**config.mk**
```make
export PLATFORM = ihp-sg13g2
export DESIGN_NAME = robot_scoreboard
export DESIGN_NICKNAME = d
export VERILOG_FILES = /design/src/rtl/robot_pkg.sv /design/src/rtl/robot_scoreboard_delay_line.sv /design/src/rtl/robot_scoreboard.sv
export SDC_FILE = /design/constraint.sdc
export NUM_CORES = 1
export LEC_CHECK = 0
export ABC_AREA = 0
export ABC_CLOCK_PERIOD_IN_PS = 1700
export BUFFER_PORTS_ARGS = -buffer_cell sg13g2_buf_2
export CAP_MARGIN = 10
export CORE_MARGIN = 22
export CORE_UTILIZATION = 49
export CTS_BUF_LIST = sg13g2_buf_16
export CTS_CLUSTER_SIZE = 6
export DETAILED_ROUTE_END_ITERATION = 10
export HOLD_SLACK_MARGIN = 0.05
export PLACE_DENSITY_LB_ADDON = 0.08
export SYNTH_ARGS = -nofsm -noshare
export SYNTH_HDL_FRONTEND = slang
export SYNTH_SLANG_ARGS = --single-unit
```
**constraint.sdc**
```tcl
create_clock -name clk -period 1.7 [get_ports clk]
set_clock_uncertainty 0.2 [all_clocks]
set_input_delay 0.085 -clock clk [delete_from_list [all_inputs] [get_ports clk]]
set_output_delay 0.085 -clock clk [all_outputs]
set_load 0.03 [all_outputs]
```
**src/rtl/robot_pkg.sv**
```systemverilog
// Shared definitions for the robot controller scoreboard: FSM states and
// parameter limits. Optional feature macro: ROBOT_SCB_FIRST_FAIL_EN.
package robot_pkg;

  typedef enum logic [1:0] {
    ST_IDLE  = 2'd0,
    ST_RUN   = 2'd1,
    ST_DRAIN = 2'd2,
    ST_DONE  = 2'd3
  } scb_state_e;

  localparam int MAX_CH  = 8;
  localparam int MAX_LAT = 7;

  // Width of a channel index, never narrower than one bit.
  function automatic int ch_idx_w(input int n_ch);
    return (n_ch > 1) ? $clog2(n_ch) : 1;
  endfunction

endpackage

```
**src/rtl/robot_scoreboard_delay_line.sv**
```systemverilog
// Fixed-depth shift register that delays the expected stream. DEPTH=0 is a
// plain passthrough. flush_i empties every stage at the next clock edge.
module scb_delay_line #(
  parameter int WIDTH = 3,
  parameter int DEPTH = 0
) (
  input  logic             clk,
  input  logic             rst,
  input  logic             flush_i,
  input  logic [WIDTH-1:0] d_i,
  output logic [WIDTH-1:0] q_o
);

  generate
    if (DEPTH == 0) begin : g_pass
      logic unused_ok;
      assign unused_ok = &{1'b0, clk, rst, flush_i};
      assign q_o = d_i;
    end else begin : g_pipe
      logic [WIDTH-1:0] stage_q [DEPTH];

      // Shift one stage per clock; reset and flush empty the line.
      always_ff @(posedge clk or posedge rst) begin
        if (rst) begin
          for (int i = 0; i < DEPTH; i++) stage_q[i] <= '0;
        end else if (flush_i) begin
          for (int i = 0; i < DEPTH; i++) stage_q[i] <= '0;
        end else begin
          stage_q[0] <= d_i;
          for (int i = 1; i < DEPTH; i++) stage_q[i] <= stage_q[i-1];
        end
      end

      assign q_o = stage_q[DEPTH-1];
    end
  endgenerate

endmodule

```
**src/rtl/robot_scoreboard.sv**
```systemverilog
// Compares a delayed expected forward/rotate stream against N_CH robot
// controllers, counting samples and per-channel mismatches with saturation.
// Optional macro ROBOT_SCB_FIRST_FAIL_EN captures the first mismatch location.
module robot_scoreboard
  import robot_pkg::*;
#(
  parameter int N_CH  = 2,
  parameter int LAT   = 0,
  parameter int CNT_W = 16,
  localparam int CH_W = ch_idx_w(N_CH)
) (
  input  logic                  clk,
  input  logic                  reset,
  input  logic                  start,
  input  logic                  sample_valid,
  input  logic                  exp_f,
  input  logic                  exp_r,
  input  logic [N_CH-1:0]       dut_f,
  input  logic [N_CH-1:0]       dut_r,
  input  logic                  end_of_stream,
  output logic                  done,
  output logic                  pass,
  output logic [CNT_W-1:0]      sample_cnt,
  output logic [N_CH*CNT_W-1:0] err_cnt,
  output logic [CNT_W-1:0]      fail_cycle,
  output logic [CH_W-1:0]       fail_ch
);

  localparam int               DRAIN_W  = $clog2(MAX_LAT + 1);
  localparam logic [DRAIN_W-1:0] LAT_M1 = (LAT > 0) ? DRAIN_W'(LAT - 1) : '0;
  localparam logic [CNT_W-1:0] CNT_MAX  = '1;

  scb_state_e           state_q, state_d;
  logic [DRAIN_W-1:0]   drain_q, drain_d;
  logic [CNT_W-1:0]     sample_cnt_q, sample_cnt_d;
  logic [N_CH*CNT_W-1:0] err_q, err_d;
  logic                 done_q, done_d, pass_q, pass_d;

  logic                 clear_s, push_s, cmp_s, finish_s;
  logic [2:0]           line_in_s, line_out_s;
  logic [N_CH-1:0]      mism_s;

  // A new run may only begin from IDLE or DONE; the same edge wipes all state.
  assign clear_s  = start && (state_q == ST_IDLE || state_q == ST_DONE);
  assign push_s   = sample_valid && (state_q == ST_RUN);
  assign line_in_s = {exp_f, exp_r, push_s};
  assign cmp_s    = line_out_s[0] && (state_q == ST_RUN || state_q == ST_DRAIN);
  assign finish_s = (state_d == ST_DONE) && (state_q != ST_DONE);

  scb_delay_line #(.WIDTH(3), .DEPTH(LAT)) u_delay (
    .clk     (clk),
    .rst     (reset),
    .flush_i (clear_s),
    .d_i     (line_in_s),
    .q_o     (line_out_s)
  );

  // Per-channel mismatch against the entry leaving the delay line.
  always_comb begin
    mism_s = '0;
    for (int i = 0; i < N_CH; i++) begin
      mism_s[i] = (dut_f[i] != line_out_s[2]) || (dut_r[i] != line_out_s[1]);
    end
  end

  // Next-state logic: DRAIN counts down LAT cycles before DONE.
  always_comb begin
    state_d = state_q;
    drain_d = drain_q;
    case (state_q)
      ST_IDLE, ST_DONE: begin
        if (start) state_d = ST_RUN;
        else       state_d = state_q;
      end
      ST_RUN: begin
        if (end_of_stream) begin
          if (LAT == 0) begin
            state_d = ST_DONE;
          end else begin
            state_d = ST_DRAIN;
            drain_d = LAT_M1;
          end
        end else begin
          state_d = state_q;
        end
      end
      ST_DRAIN: begin
        if (drain_q == '0) state_d = ST_DONE;
        else               drain_d = drain_q - DRAIN_W'(1);
      end
      default: state_d = ST_IDLE;
    endcase
  end

  // Saturating counters and the done/pass verdict computed at run end.
  always_comb begin
    sample_cnt_d = sample_cnt_q;
    err_d        = err_q;
    done_d       = done_q;
    pass_d       = pass_q;
    if (clear_s) begin
      sample_cnt_d = '0;
      err_d        = '0;
      done_d       = 1'b0;
      pass_d       = 1'b0;
    end else begin
      if (cmp_s && (sample_cnt_q != CNT_MAX)) sample_cnt_d = sample_cnt_q + CNT_W'(1);
      else                                     sample_cnt_d = sample_cnt_q;
      for (int i = 0; i < N_CH; i++) begin
        if (cmp_s && mism_s[i] && (err_q[i*CNT_W +: CNT_W] != CNT_MAX))
          err_d[i*CNT_W +: CNT_W] = err_q[i*CNT_W +: CNT_W] + CNT_W'(1);
        else
          err_d[i*CNT_W +: CNT_W] = err_q[i*CNT_W +: CNT_W];
      end
      if (finish_s) begin
        done_d = 1'b1;
        pass_d = (err_d == '0);
      end else begin
        done_d = done_q;
        pass_d = pass_q;
      end
    end
  end

  // State and result registers.
  always_ff @(posedge clk or posedge reset) begin
    if (reset) begin
      state_q      <= ST_IDLE;
      drain_q      <= '0;
      sample_cnt_q <= '0;
      err_q        <= '0;
      done_q       <= 1'b0;
      pass_q       <= 1'b0;
    end else begin
      state_q      <= state_d;
      drain_q      <= drain_d;
      sample_cnt_q <= sample_cnt_d;
      err_q        <= err_d;
      done_q       <= done_d;
      pass_q       <= pass_d;
    end
  end

  assign done       = done_q;
  assign pass       = pass_q;
  assign sample_cnt = sample_cnt_q;
  assign err_cnt    = err_q;

`ifdef ROBOT_SCB_FIRST_FAIL_EN
  logic             seen_q, seen_d;
  logic [CNT_W-1:0] fail_cycle_q, fail_cycle_d;
  logic [CH_W-1:0]  fail_ch_q, fail_ch_d, low_ch_s;

  // Lowest-numbered mismatching channel in the compare cycle.
  always_comb begin
    low_ch_s = '0;
    for (int i = N_CH - 1; i >= 0; i--) begin
      if (mism_s[i]) low_ch_s = CH_W'(i);
      else           low_ch_s = low_ch_s;
    end
  end

  // Capture location of the first mismatch in a run, then hold.
  always_comb begin
    seen_d       = seen_q;
    fail_cycle_d = fail_cycle_q;
    fail_ch_d    = fail_ch_q;
    if (clear_s) begin
      seen_d       = 1'b0;
      fail_cycle_d = '0;
      fail_ch_d    = '0;
    end else if (cmp_s && (|mism_s) && !seen_q) begin
      seen_d       = 1'b1;
      fail_cycle_d = sample_cnt_q;
      fail_ch_d    = low_ch_s;
    end else begin
      seen_d       = seen_q;
    end
  end

  // First-fail capture registers.
  always_ff @(posedge clk or posedge reset) begin
    if (reset) begin
      seen_q       <= 1'b0;
      fail_cycle_q <= '0;
      fail_ch_q    <= '0;
    end else begin
      seen_q       <= seen_d;
      fail_cycle_q <= fail_cycle_d;
      fail_ch_q    <= fail_ch_d;
    end
  end

  assign fail_cycle = fail_cycle_q;
  assign fail_ch    = fail_ch_q;
`else
  assign fail_cycle = '0;
  assign fail_ch    = '0;
`endif

endmodule

```
==> results of run 1 <==
[worst max-delay path, cell delays in order (launching register included)]
cell      delay, ns
dfrbpq_1       0.17
nand3b_1       0.12
a21o_2         0.21
nor4_2         0.21
buf_1          0.17
nor2b_2        0.17
nor2_1         0.05
a21oi_1        0.08
nor2b_1        0.10
[registers in the layout (all words and copies together), names as in the netlist]
register and cells:
pass 1, err_cnt 32, drain_q 3, done 1
state_q 2, sample_cnt 16
[cell type report]
type	count	area, µm²	area share [%]
Multi-Input combinational cell	242	2480	37.2
Clock inverter	1	5.44	0.0818
Sequential cell	55	2690	40.5
Tie cell	17	123	1.85
Inverter	10	54.4	0.818
Timing Repair Buffer	103	891	13.4
Clock buffer	9	408	6.13
[kinds of logic (layout without fill, tap and decap cells)]
kind of cell              after synthesis  count (layout)  synth area share, %
other                                   1              17                0.134
and+or+nand+nor                       168             168                 28.4
AOI/OAI and AO/OA                      33              33                 5.99
buffers and inverters                  35             123                 4.62
xor gates and xnor gates               38              38                 10.2
muxes                                   3               3                 1.00
DFF                                    55              55                 49.7
[through the flow]
stage               total power (W)  instance area (µm²)  std cells  setup TNS, ns  setup slack, ns
finish                      0.00328                 6660        437              0           0.0989
global route                0.00339                 6660        437        -0.0390          -0.0292
CTS                         0.00330                 6640        436              0           0.0384
detailed placement          0.00216                 6190        424              0           0.0719
global placement            0.00216                 6180        423              0            0.136
floorplan                   0.00207                 5540        349              0           0.0657
[synth_stat cells (all sizes together)]
library cell	instances
and3	2
dfrbpq	55
a22oi	3
and4	2
nor4	11
nor3	14
a21o	5
xnor2	17
nand2	25
nand3b	4
o21ai	9
buf	25
nand4	12
nor2b	11
or3	2
nand3	16
nor2	50
nand2b	5
mux2	3
inv	10
or4	4
and2	7
or2	3
tielo	1
a21oi	16
xor2	21
[per-layer routing]
| layer | vias up | GRT usage, % |
|---|---|---|
| Metal1 | 1358 | - |
| Metal2 | 1094 | 18.2 |
| Metal3 | 18 | 9.96 |
| Metal4 | 0 | 0 |
| Metal5 | - | 0 |
[final timing paths]
path | to | slack (ns) | cells after the start
max in group asynchronous | err_cnt[17]$_DFF_PP0_ | 0.84 | 4
hold / removal | err_cnt[2]$_DFF_PP0_ | 0.07 | 2
setup / recovery | err_cnt[14]$_DFF_PP0_ | 0.1 | 8
hold reg to reg | done$_DFFE_PP0P_ | 0.09 | 2
setup reg to reg | err_cnt[14]$_DFF_PP0_ | 0.1 | 8
min in group clk | done$_DFFE_PP0P_ | 0.09 | 2
[repair_timing]
| item | CTS | global route |
|---|---|---|
| setup buffers | 0 | 1 |
| gates resized for setup | 0 | 4 |
| hold buffers | 2 | 0 |
| setup endpoints to repair | 0 | 10 |
| endpoints found under the hold margin | 2 | 0 |
[power by group through the flow]
| stage | logic (W) | clock network [W] | registers, W |
|---|---|---|---|
| after CTS | 0.000294 | 0.00115 | 0.00186 |
| final | 0.000293 | 0.00113 | 0.00186 |
| after detailed placement | 0.000289 | 0 | 0.00187 |
| after global placement | 0.000284 | 0 | 0.00187 |
| after floorplan | 0.000152 | 0 | 0.00192 |
| after global routing | 0.000324 | 0.00120 | 0.00187 |
==> run_results.csv, run 1 <==
group,metric,value,unit
run_status,status,"completed",
clocking,clkSlewWorstSetupHoldPaths,0.02,ns
clocking,cts_root_buffer,"buf_16",
yosys,syn_area_per_cell,16.3,µm²
clocking,cts_max_level,3,
floorplanning,dieArea,22300,µm²
sta,setup_violations,0,
yosys,ys_seq_elements,55,
floorplanning,tap-cell-count,0,
clocking,cts_tree,"done",
place,gp_congestion,0.529,
power,vdd_ir_drop_max,0.00555,V
global_routing,overflow,0,
floorplanning,core,10700,µm²
layout,layout_common_cells,"69 x buf_2, 55 x dfrbpq_1, 49 x nor2_1",
layout,drive_above_1_share,19.9,%
layout,syn2layout_area_growth,22.7,%
floorplanning,dieWidth,149,µm
worst_setup_path,worstReg2RegStart,"state_q[1]$_DFF_PP0_",
yosys,netlist_area,5420,µm²
yosys,synth.top_cell.area_share,49.7,%
yosys,yosys_warnings,1,
yosys,synthCells,333,
floorplanning,initial_core_util,50.5,%
routing,dr.pass1.iters,4,
place,dpl.hpwl,8390,µm
power,intPower,0.00270,W
yosys,synth.area.top_cells,"dfrbpq_1 50%, nor2_1 6.7%, xor2_1 5.6%",
routing,top_layer_used,"Metal4",
sta,finalHoldViolCount,0,
global_routing,antenna_found_initial,0,
hold_path,timing.hold.worst.class,"input port to async pin",
power,p_leak,290,nW
clocking,cts_sinks,55,
sta,min_period_over_period,94.2,%
power,p_comb_share,8.9,%
power,pwr_density_cell,493,nW/µm²
sta,report.final.slew_viol_count,0,
power,p_sw_share,17.7,%
floorplanning,fp-row-count,27,
worst_setup_path,crit_required,1.54,ns
layout,diodes,0,
routing,metal4WireLength,63,µm
layout,fill_cells,563,
global_routing,grt.total_usage,6.77,%
clocking,cts_buffers,9,
yosys,synth_top_area_cell,"dfrbpq_1",
routing,post-route-drc-count,0,
global_routing,grt_pass1_vias,2600,
run,drv_cap,0,
sta,max_freq,625,MHz
yosys,synth_cell_types,31,
floorplanning,pin_count,78,
yosys,ys_seq_area_share,49.7,%
clocking,clk-insertion-delay-late,0.16,ns
routing,ant_nets,0,
worst_setup_path,worstSetupEndpointType,"flop",
worst_setup_path,critPathArrivalTime,1.44,ns
worst_setup_path,cp-startpoint,"state_q[1]$_DFF_PP0_",
sta,worst_slew_pin_slew,0.288,ns
global_routing,grt_first_pass_wirelength,16600,µm
place,portBuffers,60,
power,power_frac_seq,56.7,%
routing,vias,2470,
sta,timing.final.crit_period,1.60,ns
routing,wl_per_cell,24.1,µm
power,p_sw,0.000582,W
routing,routed_wl,10500,µm
sta,slew_headroom,88.5,%
floorplanning,die_y,149,µm
worst_setup_path,cp-start-kind,"flop",
global_routing,grt_max_degree,9,
routing,metal2_length,6170,µm
clocking,cts_buffer_depth,2,
layout,nNetsFinal,449,
routing,drt-vias-per-instance,5.65,
worst_setup_path,critPathMaxFanout,5,
layout,layout_commonest_cell,"buf_2",
layout,finish.utilization,62.0,%
power,clkPwrFrac,34.3,%
sta,holdWs,0.0665,ns
worst_setup_path,worst-setup-path-type,"flop to flop",
sta,fanout_violations,0,
routing,dr_wl_metal3,4310,µm
routing,drtIter0Drc,138,
Note: power is estimated with default switching activity, not from simulation.
==> inputs of run 2 (changes only) <==
--- a/config.mk
+++ b/config.mk
@@ -16,6 +16,7 @@
 export DETAILED_ROUTE_END_ITERATION = 10
 export HOLD_SLACK_MARGIN = 0.05
 export PLACE_DENSITY_LB_ADDON = 0.08
+export REMOVE_ABC_BUFFERS = 1
 export SYNTH_ARGS = -nofsm -noshare
 export SYNTH_HDL_FRONTEND = slang
 export SYNTH_SLANG_ARGS = --single-unit
==> run 2 against run 1 <==
  * Clock power is essentially flat
  * Sequential cell count is the same
  * Power is essentially flat
  * Critical endpoint is now sample_cnt[10]$_DFFE_PP0P_
==> run_results.csv, run 2 (synthesis results as in run 1) <==
group,metric,value,unit
run_status,status,"completed",
power,vdd_ir_drop_max,0.00753,V
sta,report.final.slew_viol_count,0,
layout,fill_cells,570,
worst_setup_path,worst-setup-path-type,"flop to flop",
worst_setup_path,critPathMaxFanout,6,
sta,setup_violations,0,
power,p_leak,290,nW
routing,ant_nets,0,
global_routing,grt.total_usage,6.53,%
sta,finalSetupTns,0,ns
clocking,clk-insertion-delay-late,0.16,ns
layout,nNetsFinal,449,
place,portBuffers,60,
clocking,cts_root_buffer,"buf_16",
clocking,cts_max_level,3,
sta,worst_slew_pin_slew,0.242,ns
place,dpl.hpwl,8340,µm
floorplanning,dieArea,22300,µm²
routing,dr.pass1.iters,4,
clocking,cts_tree,"done",
layout,syn2layout_area_growth,23.0,%
layout,fin_area,6670,µm²
worst_setup_path,cp-start-kind,"flop",
place,dp.cells,423,
global_routing,grt_max_degree,9,
global_routing,grt_pass1_vias,2563,
layout,layout_common_cells,"64 x buf_2, 53 x dfrbpq_1, 50 x nor2_1",
place,placed_area,6180,µm²
hold_path,timing.hold.worst.class,"input port to async pin",
routing,drt-vias-per-instance,5.67,
sta,fanout_violations,0,
worst_setup_path,crit_required,1.54,ns
clocking,cts_buffers,9,
run,drv_cap,0,
floorplanning,core,10700,µm²
sta,rsz0062_at_grt,"true",
place,gp_congestion,0.542,
routing,vias,2478,
clocking,clkSlewWorstSetupHoldPaths,0.02,ns
sta,slew_headroom,90.4,%
clocking,cts_sinks,55,
sta,finalHoldViolCount,0,
worst_setup_path,worstSetupEndpointType,"flop",
layout,layout_commonest_cell,"buf_2",
power,pwr_density_cell,492,nW/µm²
worst_setup_path,critPathArrivalTime,1.47,ns
floorplanning,dieWidth,149,µm
floorplanning,fp-row-count,27,
floorplanning,die_y,149,µm
global_routing,antenna_found_initial,0,
sta,timing.final.crit_period,1.63,ns
layout,largest_reg_flops,32,
layout,drive_above_1_share,19.9,%
layout,diodes,0,
layout,layout.cells.non_filler,437,
floorplanning,initial_core_util,50.5,%
routing,routed_wl,10600,µm
sta,min_period_over_period,95.9,%
routing,wl_per_cell,24.3,µm
global_routing,grt_first_pass_wirelength,16100,µm
routing,drtIter0Drc,180,
routing,post-route-drc-count,0,
floorplanning,pin_count,78,
clocking,cts_buffer_depth,2,
sta,max_freq,613,MHz
global_routing,overflow,0,
floorplanning,tap-cell-count,0,
## run 2: cell types whose count changed in the layout (fill, tap and decap cells not counted), moves of 2 or more
cell | before | now
buf_2 | 69 | 64
dfrbpq_1 | 55 | 53
dfrbpq_2 | 0 | 2
buf_1 | 32 | 37
## run 2: critical path: stages, from the launching register on
cell	delay, ns
dfrbpq_1	0.21
nand3b_1	0.20
buf_1	0.17
nor4_1	0.19
and3_1	0.22
nand3_1	0.13
xor2_1	0.13
nor2_1	0.06
## run 2: repair_timing
item / CTS / global route
gates resized for setup: 0 / 8
hold buffers: 2 / 0
setup buffers: 0 / 2
setup endpoints to repair: 0 / 6
endpoints found under the hold margin: 2 / 0
## run 2: path summary, 6_finish.rpt
kind	from	end	slack, ns	cells past startpoint
hold / removal	reset	err_cnt[15]$_DFF_PP0_	0.07	2
hold reg to reg	drain_q[2]$_DFFE_PP0P_	drain_q[2]$_DFFE_PP0P_	0.09	1
setup / recovery	state_q[1]$_DFF_PP0_	sample_cnt[10]$_DFFE_PP0P_	0.07	7
setup reg to reg	state_q[1]$_DFF_PP0_	sample_cnt[10]$_DFFE_PP0P_	0.07	7
min in group clk	end_of_stream	done$_DFFE_PP0P_	0.08	5
max in group asynchronous	reset	sample_cnt[10]$_DFFE_PP0P_	0.81	4
## run 2: layout make-up
class	count	area, µm²	share of cell area, %
clock buffers	9	408	6.12
repair buffers	103	882	13.2
inverters	10	54.4	0.816
tie cells	17	123	1.85
clock inverters	1	5.44	0.0816
multi-input cells	242	2500	37.4
flip-flops and latches	55	2700	40.5
## run 2: metal layers
metal	vias up	routed length, µm	track usage [%]	part of all wire (%)
Metal2	1070	5890	17.1	56
Metal1	1363	-	-	-
Metal5	-	0	0	0
Metal4	0	204	0.0634	1.9
Metal3	45	4510	9.89	43
## run 2: power by group
group / switching, W / internal (W) / total (W)
clock network: 0.000363 / 0.000771 / 0.00113
registers: 0.0000405 / 0.00182 / 0.00186
logic: 0.000184 / 0.000101 / 0.000285
total: 0.000587 / 0.00270 / 0.00328
## run 2: stage by stage
stage | power (W) | setup WS, ns | util, % | hold slack [ns]
after floorplan | 0.00205 | -0.0147 | - | -0.0357
after global placement | 0.00215 | 0.0745 | 57.6 | 0.0654
after detailed placement | 0.00216 | 0.0348 | 57.6 | 0.0592
after CTS | 0.00330 | 0.0305 | 61.7 | 0.0645
after global routing | 0.00338 | -0.0364 | 62.2 | 0.0958
final | 0.00328 | 0.0693 | 62.2 | 0.0741
==> inputs of run 3 (changes only) <==
--- a/config.mk
+++ b/config.mk
@@ -16,6 +16,7 @@
 export DETAILED_ROUTE_END_ITERATION = 10
 export HOLD_SLACK_MARGIN = 0.05
 export PLACE_DENSITY_LB_ADDON = 0.08
+export RECOVER_POWER = 100
 export REMOVE_ABC_BUFFERS = 1
 export SYNTH_ARGS = -nofsm -noshare
 export SYNTH_HDL_FRONTEND = slang
==> run 3 against run 2 <==
  * Utilization fell by 0.66 points
  * Sequential share of layout area rose by 0.43 points
  * Global-route usage did not move
  * Register-to-register slack improved by 0.02 ns
  * Power fell by 0.32%
  * Routed wire length barely moved
==> run_results.csv, run 3 (synthesis results as in run 1) <==
group,metric,value,unit
clocking,cts_buffer_depth,2,
global_routing,grt_max_degree,9,
place,dpl.hpwl,8340,µm
sta,rsz0062_at_grt,"true",
layout,largest_reg_flops,32,
routing,vias,2483,
layout,layout_common_cells,"76 x buf_1, 53 x dfrbpq_1, 50 x nor2_1",
floorplanning,tap-cell-count,0,
worst_setup_path,worst-setup-path-type,"flop to flop",
sta,timing.final.crit_period,1.61,ns
routing,routed_wl,10600,µm
clocking,cts_sinks,55,
global_routing,grt.total_usage,6.53,%
worst_setup_path,worstReg2RegStart,"state_q[1]$_DFF_PP0_",
run,drv_cap,0,
sta,setup_violations,0,
place,portBuffers,60,
worst_setup_path,path_buf_inv,1,
sta,fanout_violations,0,
layout,fill_cells,586,
worst_setup_path,crit_path_top_delay_cell,"dfrbpq_1",
layout,finish.utilization,61.5,%
clocking,cts_buffers,9,
floorplanning,pin_count,78,
clocking,clk-insertion-delay-late,0.16,ns
sta,report.final.slew_viol_count,0,
floorplanning,fp-row-count,27,
routing,post-route-drc-count,0,
worst_setup_path,r2r_cells,7,
floorplanning,initial_core_util,50.5,%
floorplanning,die_y,149,µm
worst_setup_path,worstSetupEndpointType,"flop",
floorplanning,core,10700,µm²
clocking,clkSlewWorstSetupHoldPaths,0.02,ns
place,place_ws,0.0348,ns
sta,worst_slew_pin_slew,0.241,ns
worst_setup_path,rr_endpoint,"sample_cnt[10]$_DFFE_PP0P_",
power,vdd_ir_drop_max,0.00754,V
worst_setup_path,crit_family,"simple AND/OR/NAND/NOR gates",
sta,min_period_over_period,94.9,%
run_status,status,"completed",
global_routing,antenna_found_initial,0,
floorplanning,dieWidth,149,µm
layout,syn2layout_area_growth,21.6,%
worst_setup_path,max_stage_delay,0.21,ns
power,p_leak,289,nW
layout,diodes,0,
worst_setup_path,critPathMaxFanout,6,
worst_setup_path,cp-startpoint,"state_q[1]$_DFF_PP0_",
hold_path,timing.hold.worst.class,"input port to async pin",
place,gp_congestion,0.542,
worst_setup_path,critPathCapture,"sample_cnt[10]$_DFFE_PP0P_",
layout,regArea,2700,µm²
layout,multi_input_area,2500,µm²
worst_setup_path,critPathArrivalTime,1.45,ns
floorplanning,dieArea,22300,µm²
clocking,cts_root_buffer,"buf_16",
sta,setup_ws,0.0867,ns
routing,dr.pass1.iters,4,
routing,drtIter0Drc,155,
clocking,cts_max_level,3,
clocking,cts_tree,"done",
worst_setup_path,cp-start-kind,"flop",
global_routing,grt_first_pass_wirelength,16100,µm
worst_setup_path,crit_chain,"nand3b_1, buf_1, nor4_1, and3_1, nand3_1, xor2_1, nor2_1",
sta,finalHoldViolCount,0,
layout,nNetsFinal,449,
layout,layout_commonest_cell,"buf_1",
global_routing,grt_pass1_vias,2563,
layout,drive_above_1_share,11.0,%
sta,slew_headroom,90.4,%
worst_setup_path,rrSetupSlack,0.09,ns
power,pwr_density_cell,496,nW/µm²
sta,max_freq,620,MHz
routing,wl_per_cell,24.2,µm
worst_setup_path,worst-path-stages,7,
global_routing,overflow,0,
worst_setup_path,crit_required,1.54,ns
routing,ant_nets,0,
routing,drt-vias-per-instance,5.68,
==> run 3: changes by cell type in the layout (fill, tap and decap cells not counted) <==
| cell | delta |
|---|---|
| buf_1 | +39 |
| buf_2 | -39 |
==> run 3: area by class of cell <==
cell class | instances | share of cell area [%]
tie cells | 17 | 1.87
repair buffers | 103 | 12.3
flip-flops and latches | 55 | 40.9
clock buffers | 9 | 6.19
multi-input cells | 242 | 37.8
inverters | 10 | 0.825
clock inverters | 1 | 0.0825
==> run 3: through the flow <==
stage | area [µm²] | total power (W) | hold slack (ns) | setup TNS, ns | std cells
final | 6600 | 0.00327 | 0.0654 | 0 | 437
after global placement | 6180 | 0.00215 | 0.0654 | 0 | 423
after CTS | 6620 | 0.00330 | 0.0645 | 0 | 435
after floorplan | 5340 | 0.00205 | -0.0357 | -0.0147 | 324
after detailed placement | 6180 | 0.00216 | 0.0592 | 0 | 423
after global routing | 6600 | 0.00337 | 0.0930 | -0.0364 | 437
==> run 3: where the power goes <==
group | switching [W] | internal (W)
Clock | 0.000364 | 0.000771
Sequential | 0.0000396 | 0.00182
Combinational | 0.000183 | 0.0000908
Total | 0.000587 | 0.00269
==> run 3: routing by layer <==
metal / wire length, µm / GRT usage, %
Metal4: 179 / 0.0634
Metal5: 0 / 0
Metal3: 4510 / 9.89
Metal2: 5910 / 17.1
==> run 3: timing repair <==
item | 4_1_cts | 5_1_grt
endpoints found under the hold margin | 2 | 0
hold buffers | 2 | 0
endpoints found under the setup margin | 0 | 6
gates resized for setup | 0 | 8
setup buffers | 0 | 2
==> run 3: worst min-delay path by stage <==
stage          start                    end  depth (start not counted)
5_1_grt        reset  err_cnt[15]$_DFF_PP0_                          2
3_5_place_dp   start   state_q[1]$_DFF_PP0_                          2
3_3_place_gp   start   state_q[1]$_DFF_PP0_                          2
4_1_cts        reset  err_cnt[15]$_DFF_PP0_                          2
2_1_floorplan  start   state_q[1]$_DFF_PP0_                          1
6_report       reset  err_cnt[15]$_DFF_PP0_                          2
==> run 3: worst register-to-register path: stages, from the launching register on <==
cell	delay [ns]
dfrbpq_1	0.21
nand3b_1	0.20
buf_1	0.17
nor4_1	0.18
and3_1	0.21
nand3_1	0.13
xor2_1	0.13
nor2_1	0.06
